$ cat config.mk
export PLATFORM = ihp-sg13g2
export DESIGN_NAME = hack_clock_gen
export DESIGN_NICKNAME = d
export VERILOG_FILES = /design/src/rtl/hack_clock_gen.sv
export SDC_FILE = /design/constraint.sdc
export NUM_CORES = 1
export LEC_CHECK = 0
export ABC_AREA = 0
export ABC_CLOCK_PERIOD_IN_PS = 2800
export BUFFER_PORTS_ARGS = -buffer_cell sg13g2_buf_2
export CAP_MARGIN = 20
export CORE_ASPECT_RATIO = 0.75
export CORE_MARGIN = 20
export CORE_UTILIZATION = 60
export DETAILED_ROUTE_END_ITERATION = 8
export GPL_TIMING_DRIVEN = 1
export PLACE_DENSITY = 0.88
export RECOVER_POWER = 25
export SYNTH_ARGS = -nofsm -noshare
export SYNTH_HDL_FRONTEND = slang
export SYNTH_SLANG_ARGS = --single-unit
$ cat constraint.sdc
create_clock -name clk -period 2.8 [get_ports clk]
set_input_delay 0.14 -clock clk [delete_from_list [all_inputs] [get_ports clk]]
set_output_delay 0.14 -clock clk [all_outputs]
set_load 0.01 [all_outputs]
$ cat src/rtl/hack_clock_gen.sv
// hack_clock_gen: programmable hack_clk generator with edge strobes,
// glitch-free divisor reload, run/stop and single-step control.
module hack_clock_gen #(
    parameter int CNT_WIDTH    = 6,
    parameter int DEFAULT_HALF = 30,
    parameter int CYCLE_WIDTH  = 32
) (
    input  logic                   clk,
    input  logic                   reset,
    input  logic [CNT_WIDTH-1:0]   half_period,
    input  logic                   load,
    input  logic                   run,
    input  logic                   step_req,
    output logic                   hack_clk,
    output logic                   rise_strobe,
    output logic                   fall_strobe,
    output logic                   busy,
    output logic [CYCLE_WIDTH-1:0] cycle_count
);

    typedef enum logic [1:0] {
        IDLE,
        RUN,
        STEP,
        STOPPING
    } state_t;

    state_t               state;
    state_t               state_nx;
    logic [CNT_WIDTH-1:0] cnt;
    logic [CNT_WIDTH-1:0] cnt_nx;
    logic [CNT_WIDTH-1:0] active_half;
    logic [CNT_WIDTH-1:0] pending_half;
    logic                 pending_valid;
    logic                 halt_low;
    logic                 toggle;
    logic                 apply_pending;

    // dropping run while low leaves at once without finishing the phase
    assign halt_low = (state == RUN) && !run && !hack_clk;
    assign toggle   = (state != IDLE) && !halt_low
                      && (cnt == active_half);
    assign apply_pending = pending_valid
                           && (toggle || state == IDLE);
    assign busy = (state == STEP) || (state == STOPPING);

    // next-state and phase counter
    always_comb begin
        state_nx = state;
        cnt_nx   = cnt;
        unique case (state)
            IDLE: begin
                cnt_nx = '0;
                if (run)
                    state_nx = RUN;
                else if (step_req)
                    state_nx = STEP;
            end
            RUN: begin
                if (halt_low) begin
                    state_nx = IDLE;
                    cnt_nx   = '0;
                end else begin
                    cnt_nx = toggle ? '0 : cnt + CNT_WIDTH'(1);
                    if (!run)
                        state_nx = toggle ? IDLE : STOPPING;
                end
            end
            STOPPING: begin
                cnt_nx = toggle ? '0 : cnt + CNT_WIDTH'(1);
                if (toggle)
                    state_nx = IDLE;
            end
            STEP: begin
                cnt_nx = toggle ? '0 : cnt + CNT_WIDTH'(1);
                if (toggle && hack_clk)
                    state_nx = IDLE;
            end
            default: begin
                state_nx = IDLE;
                cnt_nx   = '0;
            end
        endcase
    end

    // state and counter registers
    always_ff @(posedge clk or posedge reset) begin
        if (reset) begin
            state <= IDLE;
            cnt   <= '0;
        end else begin
            state <= state_nx;
            cnt   <= cnt_nx;
        end
    end

    // generated clock, edge strobes and rise counter
    always_ff @(posedge clk or posedge reset) begin
        if (reset) begin
            hack_clk    <= 1'b0;
            rise_strobe <= 1'b0;
            fall_strobe <= 1'b0;
            cycle_count <= '0;
        end else begin
            rise_strobe <= toggle && !hack_clk;
            fall_strobe <= toggle && hack_clk;
            if (toggle)
                hack_clk <= !hack_clk;
            if (toggle && !hack_clk)
                cycle_count <= cycle_count + CYCLE_WIDTH'(1);
        end
    end

    // divisor only changes at phase boundaries or while idle
    always_ff @(posedge clk or posedge reset) begin
        if (reset) begin
            active_half   <= CNT_WIDTH'(DEFAULT_HALF);
            pending_half  <= '0;
            pending_valid <= 1'b0;
        end else if (toggle && load) begin
            active_half   <= half_period;
            pending_valid <= 1'b0;
        end else begin
            if (apply_pending)
                active_half <= pending_half;
            if (load) begin
                pending_half  <= half_period;
                pending_valid <= 1'b1;
            end else if (apply_pending) begin
                pending_valid <= 1'b0;
            end
        end
    end

endmodule

$ cat ihp-sg13g2_excerpts/config.mk
# Some lines of ihp-sg13g2/config.mk
# The design's config.mk overrides what is set with ?=.
export DONT_USE_CELLS += \
sg13g2_lgcp_1 \
sg13g2_sighold \
sg13g2_slgcp_1 \
sg13g2_dfrbp_2
export IO_PLACER_V ?= Metal2
export IO_PLACER_H ?= Metal3
export MIN_ROUTING_LAYER    ?= Metal2
export MAX_ROUTING_LAYER    ?= Metal5
$ cat ihp-sg13g2_excerpts/tech.lef
# Some lines of ihp-sg13g2/lef/sg13g2_tech.lef
LAYER Metal2
  TYPE ROUTING ;
  DIRECTION VERTICAL ;
  PITCH 0.48 ;
  WIDTH 0.20 ;
END Metal2
LAYER Metal3
  TYPE ROUTING ;
  DIRECTION HORIZONTAL ;
  PITCH 0.42 ;
  WIDTH 0.20 ;
END Metal3
LAYER Metal4
  TYPE ROUTING ;
  DIRECTION VERTICAL ;
  PITCH 0.48 ;
  WIDTH 0.20 ;
END Metal4
LAYER Metal5
  TYPE ROUTING ;
  DIRECTION HORIZONTAL ;
  PITCH 0.42 ;
  WIDTH 0.20 ;
END Metal5
# Some lines of ihp-sg13g2/lef/sg13g2_stdcell.lef
SITE CoreSite
  CLASS CORE ;
  SIZE 0.48 BY 3.78 ;
END CoreSite
$ cat ihp-sg13g2_excerpts/setRC.tcl
# Some lines of ihp-sg13g2/setRC.tcl
# Resistance in kohm and capacitance in pF, per um of wire. Final timing uses extracted values instead.
set_layer_rc -layer Metal2 -resistance 2.53519E-03 -capacitance 1.69121E-04
set_layer_rc -layer Metal3 -resistance 1.54329E-03 -capacitance 1.82832E-04
set_layer_rc -layer Metal4 -resistance 6.31424E-04 -capacitance 1.66454E-04
set_layer_rc -layer Metal5 -resistance 6.84051E-04 -capacitance 8.57431E-05
set_wire_rc -signal -resistance 2.07259E-03 -capacitance 1.73072E-04
set_wire_rc -clock -resistance 2.48603E-03 -capacitance 1.44812E-04
$ cat ihp-sg13g2_excerpts/cells.lib
/* Excerpt of the cell library that the flow read, with its values unchanged. Cells: for some kinds
   of gate, the type with the most instances after synthesis (run 1). It also covers part of the
   worst setup path after synthesis (run 1). Some of that path's arcs have their delay table, in
   full. Where several tables fit an arc's edges, the slowest sets its delay; tables that set no
   delay on this path are left out. Everything else is left out. */
/* ihp-sg13g2/lib/sg13g2_stdcell_typ_1p20V_25C.lib */
library (sg13g2_stdcell_typ_1p20V_25C) {
  delay_model : table_lookup;
  capacitive_load_unit (1,pf);
  leakage_power_unit : "1pW";
  time_unit : "1ns";
  voltage_unit : "1V";
  input_threshold_pct_fall : 50;
  input_threshold_pct_rise : 50;
  nom_temperature : 25;
  nom_voltage : 1.2;
  output_threshold_pct_fall : 50;
  output_threshold_pct_rise : 50;
  slew_lower_threshold_pct_fall : 20;
  slew_lower_threshold_pct_rise : 20;
  slew_upper_threshold_pct_fall : 80;
  slew_upper_threshold_pct_rise : 80;
  operating_conditions (sg13g2_stdcell_typ_1p20V_25C) {
    process : 1;
    temperature : 25;
    voltage : 1.2;
  }
  lu_table_template (TIMING_DELAY_7x7ds1) {
    variable_1 : input_net_transition;
    variable_2 : total_output_net_capacitance;
  }
  cell (sg13g2_dfrbpq_1) {
    area : 48.9888;
    cell_leakage_power : 510.516;
    pin (Q) {
      direction : "output";
      function : "IQ";
      max_capacitance : 0.3;
    }
    pin (CLK) {
      direction : "input";
      capacitance : 0.00276968;
    }
    pin (D) {
      direction : "input";
      capacitance : 0.00141962;
    }
    pin (RESET_B) {
      direction : "input";
      capacitance : 0.00508666;
    }
    ff (IQ,IQN) {
      clear : "RESET_B'";
      clocked_on : "CLK";
      next_state : "D";
    }
  }
  cell (sg13g2_mux2_1) {
    area : 18.144;
    cell_leakage_power : 246.339;
    pin (X) {
      direction : "output";
      function : "(!S*A0)+(S*A1)";
      max_capacitance : 0.3;
      timing () {
        related_pin : "S";
        timing_sense : negative_unate;
        timing_type : combinational;
        when : "(A0 * !A1)";
        cell_fall (TIMING_DELAY_7x7ds1) {
          index_1 ("0.0186, 0.0966, 0.174, 0.3294, 0.6408, 1.263, 2.5074");
          index_2 ("0.001, 0.0234, 0.039, 0.0648, 0.108, 0.18, 0.3");
          values ( \
            "0.138607, 0.204684, 0.240811, 0.299048, 0.395457, 0.555442, 0.821987", \
            "0.171992, 0.237997, 0.274246, 0.332492, 0.428918, 0.58914, 0.855724", \
            "0.193266, 0.259153, 0.295551, 0.353757, 0.450214, 0.610351, 0.876965", \
            "0.223782, 0.289763, 0.326061, 0.384371, 0.480781, 0.640974, 0.90745", \
            "0.268417, 0.334422, 0.370815, 0.429111, 0.525507, 0.685743, 0.952196", \
            "0.330238, 0.396961, 0.433315, 0.491585, 0.588106, 0.748273, 1.01484", \
            "0.412935, 0.481315, 0.517845, 0.576458, 0.672935, 0.833431, 1.0999" \
          );
        }
      }
    }
    pin (A0) {
      direction : "input";
      capacitance : 0.00278055;
    }
    pin (A1) {
      direction : "input";
      capacitance : 0.00288461;
    }
    pin (S) {
      direction : "input";
      capacitance : 0.00505031;
    }
  }
  cell (sg13g2_nand2_1) {
    area : 7.2576;
    cell_leakage_power : 81.2456;
    pin (Y) {
      direction : "output";
      function : "!(A*B)";
      max_capacitance : 0.3;
    }
    pin (A) {
      direction : "input";
      capacitance : 0.00288593;
    }
    pin (B) {
      direction : "input";
      capacitance : 0.00297812;
    }
  }
  cell (sg13g2_nor2_1) {
    area : 7.2576;
    cell_leakage_power : 82.9235;
    pin (Y) {
      direction : "output";
      function : "!(A+B)";
      max_capacitance : 0.3;
      timing () {
        related_pin : "A";
        timing_sense : negative_unate;
        timing_type : combinational;
        cell_fall (TIMING_DELAY_7x7ds1) {
          index_1 ("0.0186, 0.0966, 0.174, 0.3294, 0.6408, 1.263, 2.5074");
          index_2 ("0.001, 0.0234, 0.039, 0.0648, 0.108, 0.18, 0.3");
          values ( \
            "0.025147, 0.0766595, 0.111257, 0.168277, 0.263659, 0.422567, 0.687349", \
            "0.0514367, 0.123247, 0.160424, 0.218452, 0.313842, 0.472716, 0.7375", \
            "0.0665129, 0.158645, 0.202051, 0.265063, 0.362905, 0.521918, 0.786488", \
            "0.0866908, 0.21205, 0.267323, 0.343777, 0.45335, 0.618683, 0.883989", \
            "0.113926, 0.290583, 0.365769, 0.466, 0.602317, 0.793894, 1.07699", \
            "0.148626, 0.400171, 0.507214, 0.64446, 0.829718, 1.07396, 1.41199", \
            "0.191444, 0.541828, 0.697173, 0.897456, 1.15292, 1.49153, 1.93182" \
          );
        }
      }
    }
    pin (A) {
      direction : "input";
      capacitance : 0.00304068;
    }
    pin (B) {
      direction : "input";
      capacitance : 0.00291906;
    }
  }
  cell (sg13g2_xnor2_1) {
    area : 14.5152;
    cell_leakage_power : 194.767;
    pin (Y) {
      direction : "output";
      function : "!(A^B)";
      max_capacitance : 0.3;
    }
    pin (A) {
      direction : "input";
      capacitance : 0.00562179;
    }
    pin (B) {
      direction : "input";
      capacitance : 0.00508831;
    }
  }
}
**The excerpt's cells in the synthesized netlist (run 1)**

Instances and area:

| cell | number | area (µm²) |
|---|---|---|
| dfrbpq_1 | 56 | 2743.4 |
| xnor2_1 | 31 | 450.0 |
| nor2_1 | 21 | 152.4 |
| nand2_1 | 20 | 145.2 |
| mux2_1 | 12 | 217.7 |
| other types (23) | 113 | 1211.8 |
| all cells | 253 | 4920.4 |

**Cell delays on the worst setup path before layout (run 1)**

Ideal clock, no wire load.

- Path kind: register to register
- Clock arrival at the launching flip-flop: 0.0000 ns

Arc by arc:

| cell | timing arc | edges | input transition (ns) | fanout | load capacitance (pF) | cell delay (ns) | output arrival (ns) |
|---|---|---|---|---|---|---|---|
| dfrbpq_1 | CLK->Q | rise->rise | 0.0000 | 2 | 0.0187 | 0.1988 | 0.1988 |
| buf_8 | A->X | rise->rise | 0.0851 | 8 | 0.0290 | 0.0992 | 0.2981 |
| nor2_1 | A->Y | rise->fall | 0.0308 | 2 | 0.0062 | 0.0420 | 0.3401 |
| a221oi_1 | B1->Y | fall->rise | 0.0452 | 5 | 0.0158 | 0.2383 | 0.5784 |
| nand2_2 | A->Y | rise->fall | 0.2640 | 7 | 0.0318 | 0.1834 | 0.7618 |
| o21ai_1 | A1->Y | fall->rise | 0.1445 | 1 | 0.0027 | 0.1192 | 0.8810 |
| buf_2 | A->X | rise->rise | 0.0759 | 6 | 0.0306 | 0.1294 | 1.0104 |
| mux2_1 | S->X | rise->fall | 0.0737 | 1 | 0.0014 | 0.1634 | 1.1738 |

- Data arrival time: 1.1738 ns
- Required time: 2.6782 ns
- Slack: 1.5044 ns

==> run summary, run 1 <==
The commonest register cell after synthesis is sg13g2_dfrbpq_1. The final layout contains routed wiring with a total length of 8.226 mm. The flow inserted 0 tap cells. The fraction of synthesized cell area taken by the top area cell type came out at 55.76%. The detailed-route wire length per cell is 26.37 um. The filler cell count came out at 352.

In the final design database the tool counted roughly 330 nets. The maximum operating frequency came out at approximately 0.56 GHz. The synthesized area came out at 4921 um2.

The share of power burned in the clock network came out at 13.4%. The clock sink total is 56. The switching power summed over all nets is approximately 0.47 mW. The total nets after synthesis is 264. The number of max-fanout violations in the final report is 0.

The launching element type of the critical path is a flip-flop. For this run, global-route usage on Metal4 was measured as 0%. The violation count after the first detailed-route iteration came out at between 90 and 100.

The worst-skew pair later-pin latency is 230 ps. The layout-stage area growth over the synthesis result came out at 10.91%. The final instance area is 5458 um2. The number of global-route vias before repair came out at between 2k and 2.5k. The shortest period the worst path allows came out at 1777 ps. The antenna violation net count after detailed routing is 0. The number of unique standard cell types used by synthesis is 28.

The post-placement cell area is 5336 um2. The tree is rooted in a sg13g2_buf_4. The fraction of layout instances using a drive strength above 1 is 17.63%. The worst slew slack as a fraction of its limit came out at 80.48%. The number of H-tree levels is 3. The starting utilization of the core area came out at between 60% and 70%.

The number of hold violations in the final report came out at 0. The data required time at the worst endpoint is 2900 ps. In this run, post-CTS hold repair placed 0 buffers.

Global routing used 16.95% of the available Metal2 tracks. The library cell used most frequently in the layout, excluding fill and tap cells, is sg13g2_dfrbpq_1. The deepest clock path buffer count is 2. The total area inside the core boundary comes to 7875 um2. The horizontal die dimension is between 100 and 150 um.

The final total negative setup slack is 0 ps. The number of optimization iterations in the first detailed-route pass came out at 4. After detailed routing, the number of vias per cell comes to 6.381.

The library cell with the largest summed area after synthesis is sg13g2_dfrbpq_1. The CTS buffer count came out at 9. The number of buffers inserted by post-CTS setup repair came out at 0. For this run, the number of Yosys warnings is 1.

Of the available clock period, the critical path in the final layout requires 63.46%. The global placer's final weighted congestion is 0.5187. The flip-flop and latch count after synthesis is 56.

The overall power came out at ~2.1 mW. The number of gates resized after cts is 0. The clock tree from TritonCTS is built. The area of the die is about 17000 um2. After technology mapping, the gate count stands at 253. The transition time at the pin with the least slew margin is ~490 ps. The average cell area after synthesis came out at 19.45 um2. The part of the power in registers is 66.5%. The portion of total power attributed to combinational logic is 20.1%. The endpoint class of the critical path is a flip-flop.

For this design the ratio of total power to cell area is 375.7 nW/um2. VDD sags by at most 4.022 mV. The number of setup violations in the final report came out at 0. The quantity of I/O buffers inserted on ports is 46.

The portion of the post-synthesis area used by sequential elements is between 50% and 60%. The worst clock skew is 9.329 ps. The I/O pin count is 47. Leaving out fill and tap cells, the most frequent cells in the layout are 56 x sg13g2_dfrbpq_1, 41 x sg13g2_buf_2, 31 x sg13g2_xnor2_1. The number of pins with negative max-slew slack in the final report came out at 0.

For this design the static power due to leakage is 185.1 nW. The die is about 120 um tall. The worst-path maximum fanout came out at 8.

The number of diodes is 0. The number of cell rows came out at 20. The DRC violation count after routing is 0.

In this run the most used layer during global routing was Metal2. The largest net degree at the start of global routing is 9. Setup repair after global routing left no endpoint under its margin. Clock-pin slew was measured on the worst setup and hold paths at 50 ps. The via count came out at 1991. The design internal power is 1.581 mW.

Ranked by total cell area, the synthesized netlist is headed by sg13g2_dfrbpq_1 56%, sg13g2_xnor2_1 9.1%, sg13g2_mux2_1 4.4%. The flow ran to the end, and the final reports show no timing, DRC or antenna violations. The number of antenna violations at the first check in global routing came out at 0. The all-layer global routing usage came out at 6.854%.

The global-route wire length before repair came out at ~13 mm. The worst hold path belongs to the class in2reg. The remaining global-route overflow is 0. The category of the most critical setup path is reg2reg.

The total half-perimeter wirelength after legalization and detailed placement came out at 6.575 mm. Data on the critical path arrives at its endpoint at 1880 ps. For this run, global-route usage on Metal3 was measured as 11.23%. Net switching is 22.86% of the power.

The number of violations of the max-capacitance limit came out at 0.
final timing paths:
path	slack, ps	startpoint	endpoint	cells after the start
min in group asynchronous	170	reset	cnt[4]	2
setup / recovery	1020	cycle_count[8]	cycle_count[28]	5
max in group asynchronous	1850	reset	cycle_count[24]	5
hold reg to reg	280	cycle_count[31]	cycle_count[31]	1
setup reg to reg	1020	cycle_count[8]	cycle_count[28]	5
hold / removal	60	half_period[4]	active_half[4]	2
area by class of cell:
class	instances	area (um2)	share of cell area [%]
flip-flops and latches	56	2743	50.27
repair buffers	62	524.4	9.608
multi-input cells	173	1994	36.54
inverters	12	65.32	1.197
clock buffers	9	130.6	2.394
cells by family (layout without fill, tap and decap cells):
group	after synthesis	count (layout)	share of synthesized area [%]
compound gates	21	21	4.899
xor+xnor	43	43	12.69
buf+inv	24	83	3.724
flops	56	56	55.76
mux	12	12	4.425
simple gates	97	97	18.51
critical path, cell delays in order (launching register included):
cell and delay, ps:
sg13g2_dfrbpq_1 240, sg13g2_nand4_1 170, sg13g2_nor3_1 300, sg13g2_nand4_1 510, sg13g2_nor4_1 270, sg13g2_xor2_1 160
metal layers:
layer	routed length [um]	up-vias
Metal4	199	0
Metal1	-	1033
Metal2	4310	918
Metal5	0	-
Metal3	3716	40
metrics by stage:
step	hold WS (ps)	setup slack, ps	util, %	cells
after global placement	275.3	1161	67.77	303
after detailed placement	273.6	1033	67.77	303
final	58.31	1023	69.31	312
after floorplan	219.0	1471	-	253
after CTS	46.70	1018	69.42	312
after global routing	31.16	856.7	69.31	312
power groups by stage:
stage	Combinational [mW]	Clock, mW	Sequential (mW)
after detailed placement	0.414	0	1.38
after global placement	0.392	0	1.37
after floorplan	0.320	0	1.35
after CTS	0.414	0.281	1.36
after global routing	0.462	0.310	1.38
final	0.412	0.275	1.36
synthesized netlist by cell type (4+ instances only):
library cell	n
sg13g2_nor2_1	21
sg13g2_nand2b_1	5
sg13g2_buf_1	6
sg13g2_nor3_1	7
sg13g2_dfrbpq_1	56
sg13g2_inv_1	12
sg13g2_nand2_1	20
sg13g2_a22oi_1	7
sg13g2_and4_1	7
sg13g2_a221oi_1	7
sg13g2_nand3_1	14
sg13g2_xor2_1	12
sg13g2_nand4_1	8
sg13g2_o21ai_1	6
sg13g2_and2_1	5
sg13g2_mux2_1	12
sg13g2_xnor2_1	31
sg13g2_buf_2	4
registers in the layout, indices dropped and copies added (netlist names), 2 cells and up:
register	cells
cycle_count	32
active_half	6
cnt	6
pending_half	6
state	2
Power figures use the tool's default switching activity.
==> inputs of run 2 (changes only) <==
- ABC_CLOCK_PERIOD_IN_PS: 2800 -> 1600
- CORE_UTILIZATION: 60 -> 51
- PLACE_DENSITY: 0.88 -> 0.8
- clock period: 2.8 -> 1.6 ns (I/O delays scaled with it)
==> run 2 against run 1 <==
  * Setup slack lost 900 ps
  * Clock power grew 80%
  * First-iteration DRC count shrank 2.0%
  * Final cell count grew 4.2%
  * Die area grew 12%
  * Sequential power grew 75%
  * Global-route usage shrank 0.77 points
  * Sequential cell count is the same
  * Combinational power grew 81%
  * Critical path type unchanged
  * Largest cell class unchanged
  * Highest routed layer unchanged
==> run summary, run 2 (same netlist as run 1, synthesis figures left out) <==
The number of antenna violations at the first check in global routing is 0. The flip-flop count of the largest register after layout came out at 32. The number of setup violations in the final report came out at 0. Leaving out fill and tap cells, the most frequent cell in the layout is sg13g2_dfrbpq_1.

The number of max-fanout violations in the final report came out at 0. The critical path arrival is 1600 ps. The number of optimization iterations in the first detailed-route pass is 4. Derived from the worst setup path, the maximum achievable clock frequency is 0.6770 GHz.

More flip-flops sit in one register than any other, and that register is cycle_count. The clock tree from TritonCTS is built. Across the VDD grid, the largest voltage drop is ~5.2 mV. For the final routed database, the setup TNS stands at 0 ps. The worst setup path is launched from a flip-flop. The aggregate routed wire length is around 8.4 mm. The number of tapcells came out at 0.

Setup repair after global routing left no endpoint under its margin. The slowest stage of the critical path belongs to the cell sg13g2_and4_2. Counting along the longest clock path gives a buffer depth of 2. Entering global routing, the biggest net connects 9 pins. The layout-stage area growth over the synthesis result came out at 13.90%. The starting utilization of the core area is 54.95%. At the end of routability-driven placement, the weighted congestion stood at a little over 0.5. The area of the die is roughly 19000 um2. For this design the static power due to leakage is ~240 nW.

Once detail routing completed, the nets flagged for antenna violations numbered 0. The clock slew at the register clock pins of the worst setup and hold paths came out at approximately 50 ps. The number of diodes is 0. The min-delay analysis places its worst path in the category in2reg. The run finished with clean final reports. The violation count after the first detailed-route iteration came out at 96. The fraction of layout instances using a drive strength above 1 came out at between 10% and 20%. The number of global-route vias before repair is around 2.1k.

The routed design could run at a clock period as short as roughly 1500 ps. The all-layer global routing usage is 6.086%. The number of buffers and inverters on the critical path is 1.

The total half-perimeter wirelength after legalization and detailed placement is 6.396 mm. On the critical path the largest part of the delay comes from simple AND/OR/NAND/NOR gates. The number of cells in the finished layout apart from fillers came out at 325.

The global-route wire length before repair came out at 13.32 mm. The worst-path maximum fanout is 8. By instance count, the cell type seen most on the critical path is sg13g2_xnor2_1. The vertical die dimension is ~130 um. Before CTS, the worst setup slack after placement is 114.1 ps. The tool flagged a number of max-cap violations equal to 0. For the worst-skew pair, the clock arrives at the later sink with an insertion delay of 240 ps. STA classifies the critical path endpoint as a flip-flop. The category of the most critical setup path is reg2reg.

The number of pins with negative max-slew slack in the final report came out at 0. The number of cell rows is 21. The number of nets at the end of the flow came out at approximately 340. The data required time at the worst endpoint is approximately 1700 ps. The transition time at the pin with the least slew margin came out at 306.8 ps.

The ratio of routed vias to standard cells came out at 6.117. During placement, the flow inserted port buffers numbering 46. The I/O pin count is 47.

The DRC violation count after routing came out at 0. The worst slew slack as a fraction of its limit is between 80 and 90%. Cells fill 62.59% of the core in the end.

The final period utilization is ~92%. The worst clock skew came out at 6.305 ps. In this run the power density over the cells is between 600 and 700 nW/um2. The number of H-tree levels is 3. In the layout the commonest cells are 56 x sg13g2_dfrbpq_1, 44 x sg13g2_buf_2, 31 x sg13g2_xnor2_1. The placed instance count is 310. The CTS buffer count came out at 9. The total overflow left after global routing is 0.

The worst hold slack across all endpoints came out at around 31 ps. Dividing the detail-routed wire length by the instance count gives ~26 um. The via count came out at 1988. The number of hold violations in the final report came out at 0. The highest cell delay on the worst timing path is 330 ps. The clock drives 56 sinks.

The worst-case setup margin in the final layout came out at 122.9 ps. Walking the worst path, the cells encountered are xnor2_1, nor4_2, and4_2, buf_2, nand4_1, xnor2_1. The horizontal die dimension is 153.4 um. CTS placed an instance of sg13g2_buf_4 at the clock tree root. The core footprint came out at 8954 um2.
[run 2: cell types whose count changed in the layout (fill, tap and decap cells not counted), sizes merged]
cell,previous run,this run
buf,71,79
dlygate4sd3,0,5
[run 2: area by class of cell]
cell class,instances,area [um2]
Multi-Input combinational cell,173,1996
Timing Repair Buffer,75,669.5
Clock buffer,9,130.6
Sequential cell,56,2743
Inverter,12,65.32
Fill cell,446,3349
[run 2: routing by layer]
layer / part of all wire (%) / vias up / wire length (um) / track usage [%]
Metal2: 53 / 909 / 4452 / 14.52
Metal4: 0.86 / 0 / 72 / 0
Metal3: 46 / 23 / 3887 / 10.32
Metal1: - / 1056 / - / -
Metal5: 0 / - / 0 / 0
[run 2: worst paths after layout]
path,start,depth (start not counted),slack (ps),end
worst max-delay path,cnt[1],6,120,cycle_count[16]
max in group asynchronous,reset,4,930,cycle_count[10]
worst max register to register,cnt[1],6,120,cycle_count[16]
worst min-delay path,run,2,30,state[1]
min in group asynchronous,reset,2,160,active_half[1]
worst min register to register,cycle_count[31],1,280,cycle_count[31]
[run 2: metrics by stage]
stage               total power [mW]  instance area (um2)
detailed placement             3.131                 5391
global placement               3.097                 5391
global route                   3.777                 5605
floorplan                      2.931                 4921
CTS                            3.615                 5587
finish                         3.624                 5605
[run 2: timing repair]
item | in CTS | in global routing
setup endpoints to repair | 0 | 1
hold buffers | 4 | 1
gates resized for setup | 0 | 1
setup buffers | 0 | 1
hold endpoints to repair | 4 | 1
[run 2: where the power goes]
group	internal, mW	switching (mW)
clock	0.207	0.287
combinational	0.363	0.384
sequential	2.22	0.166
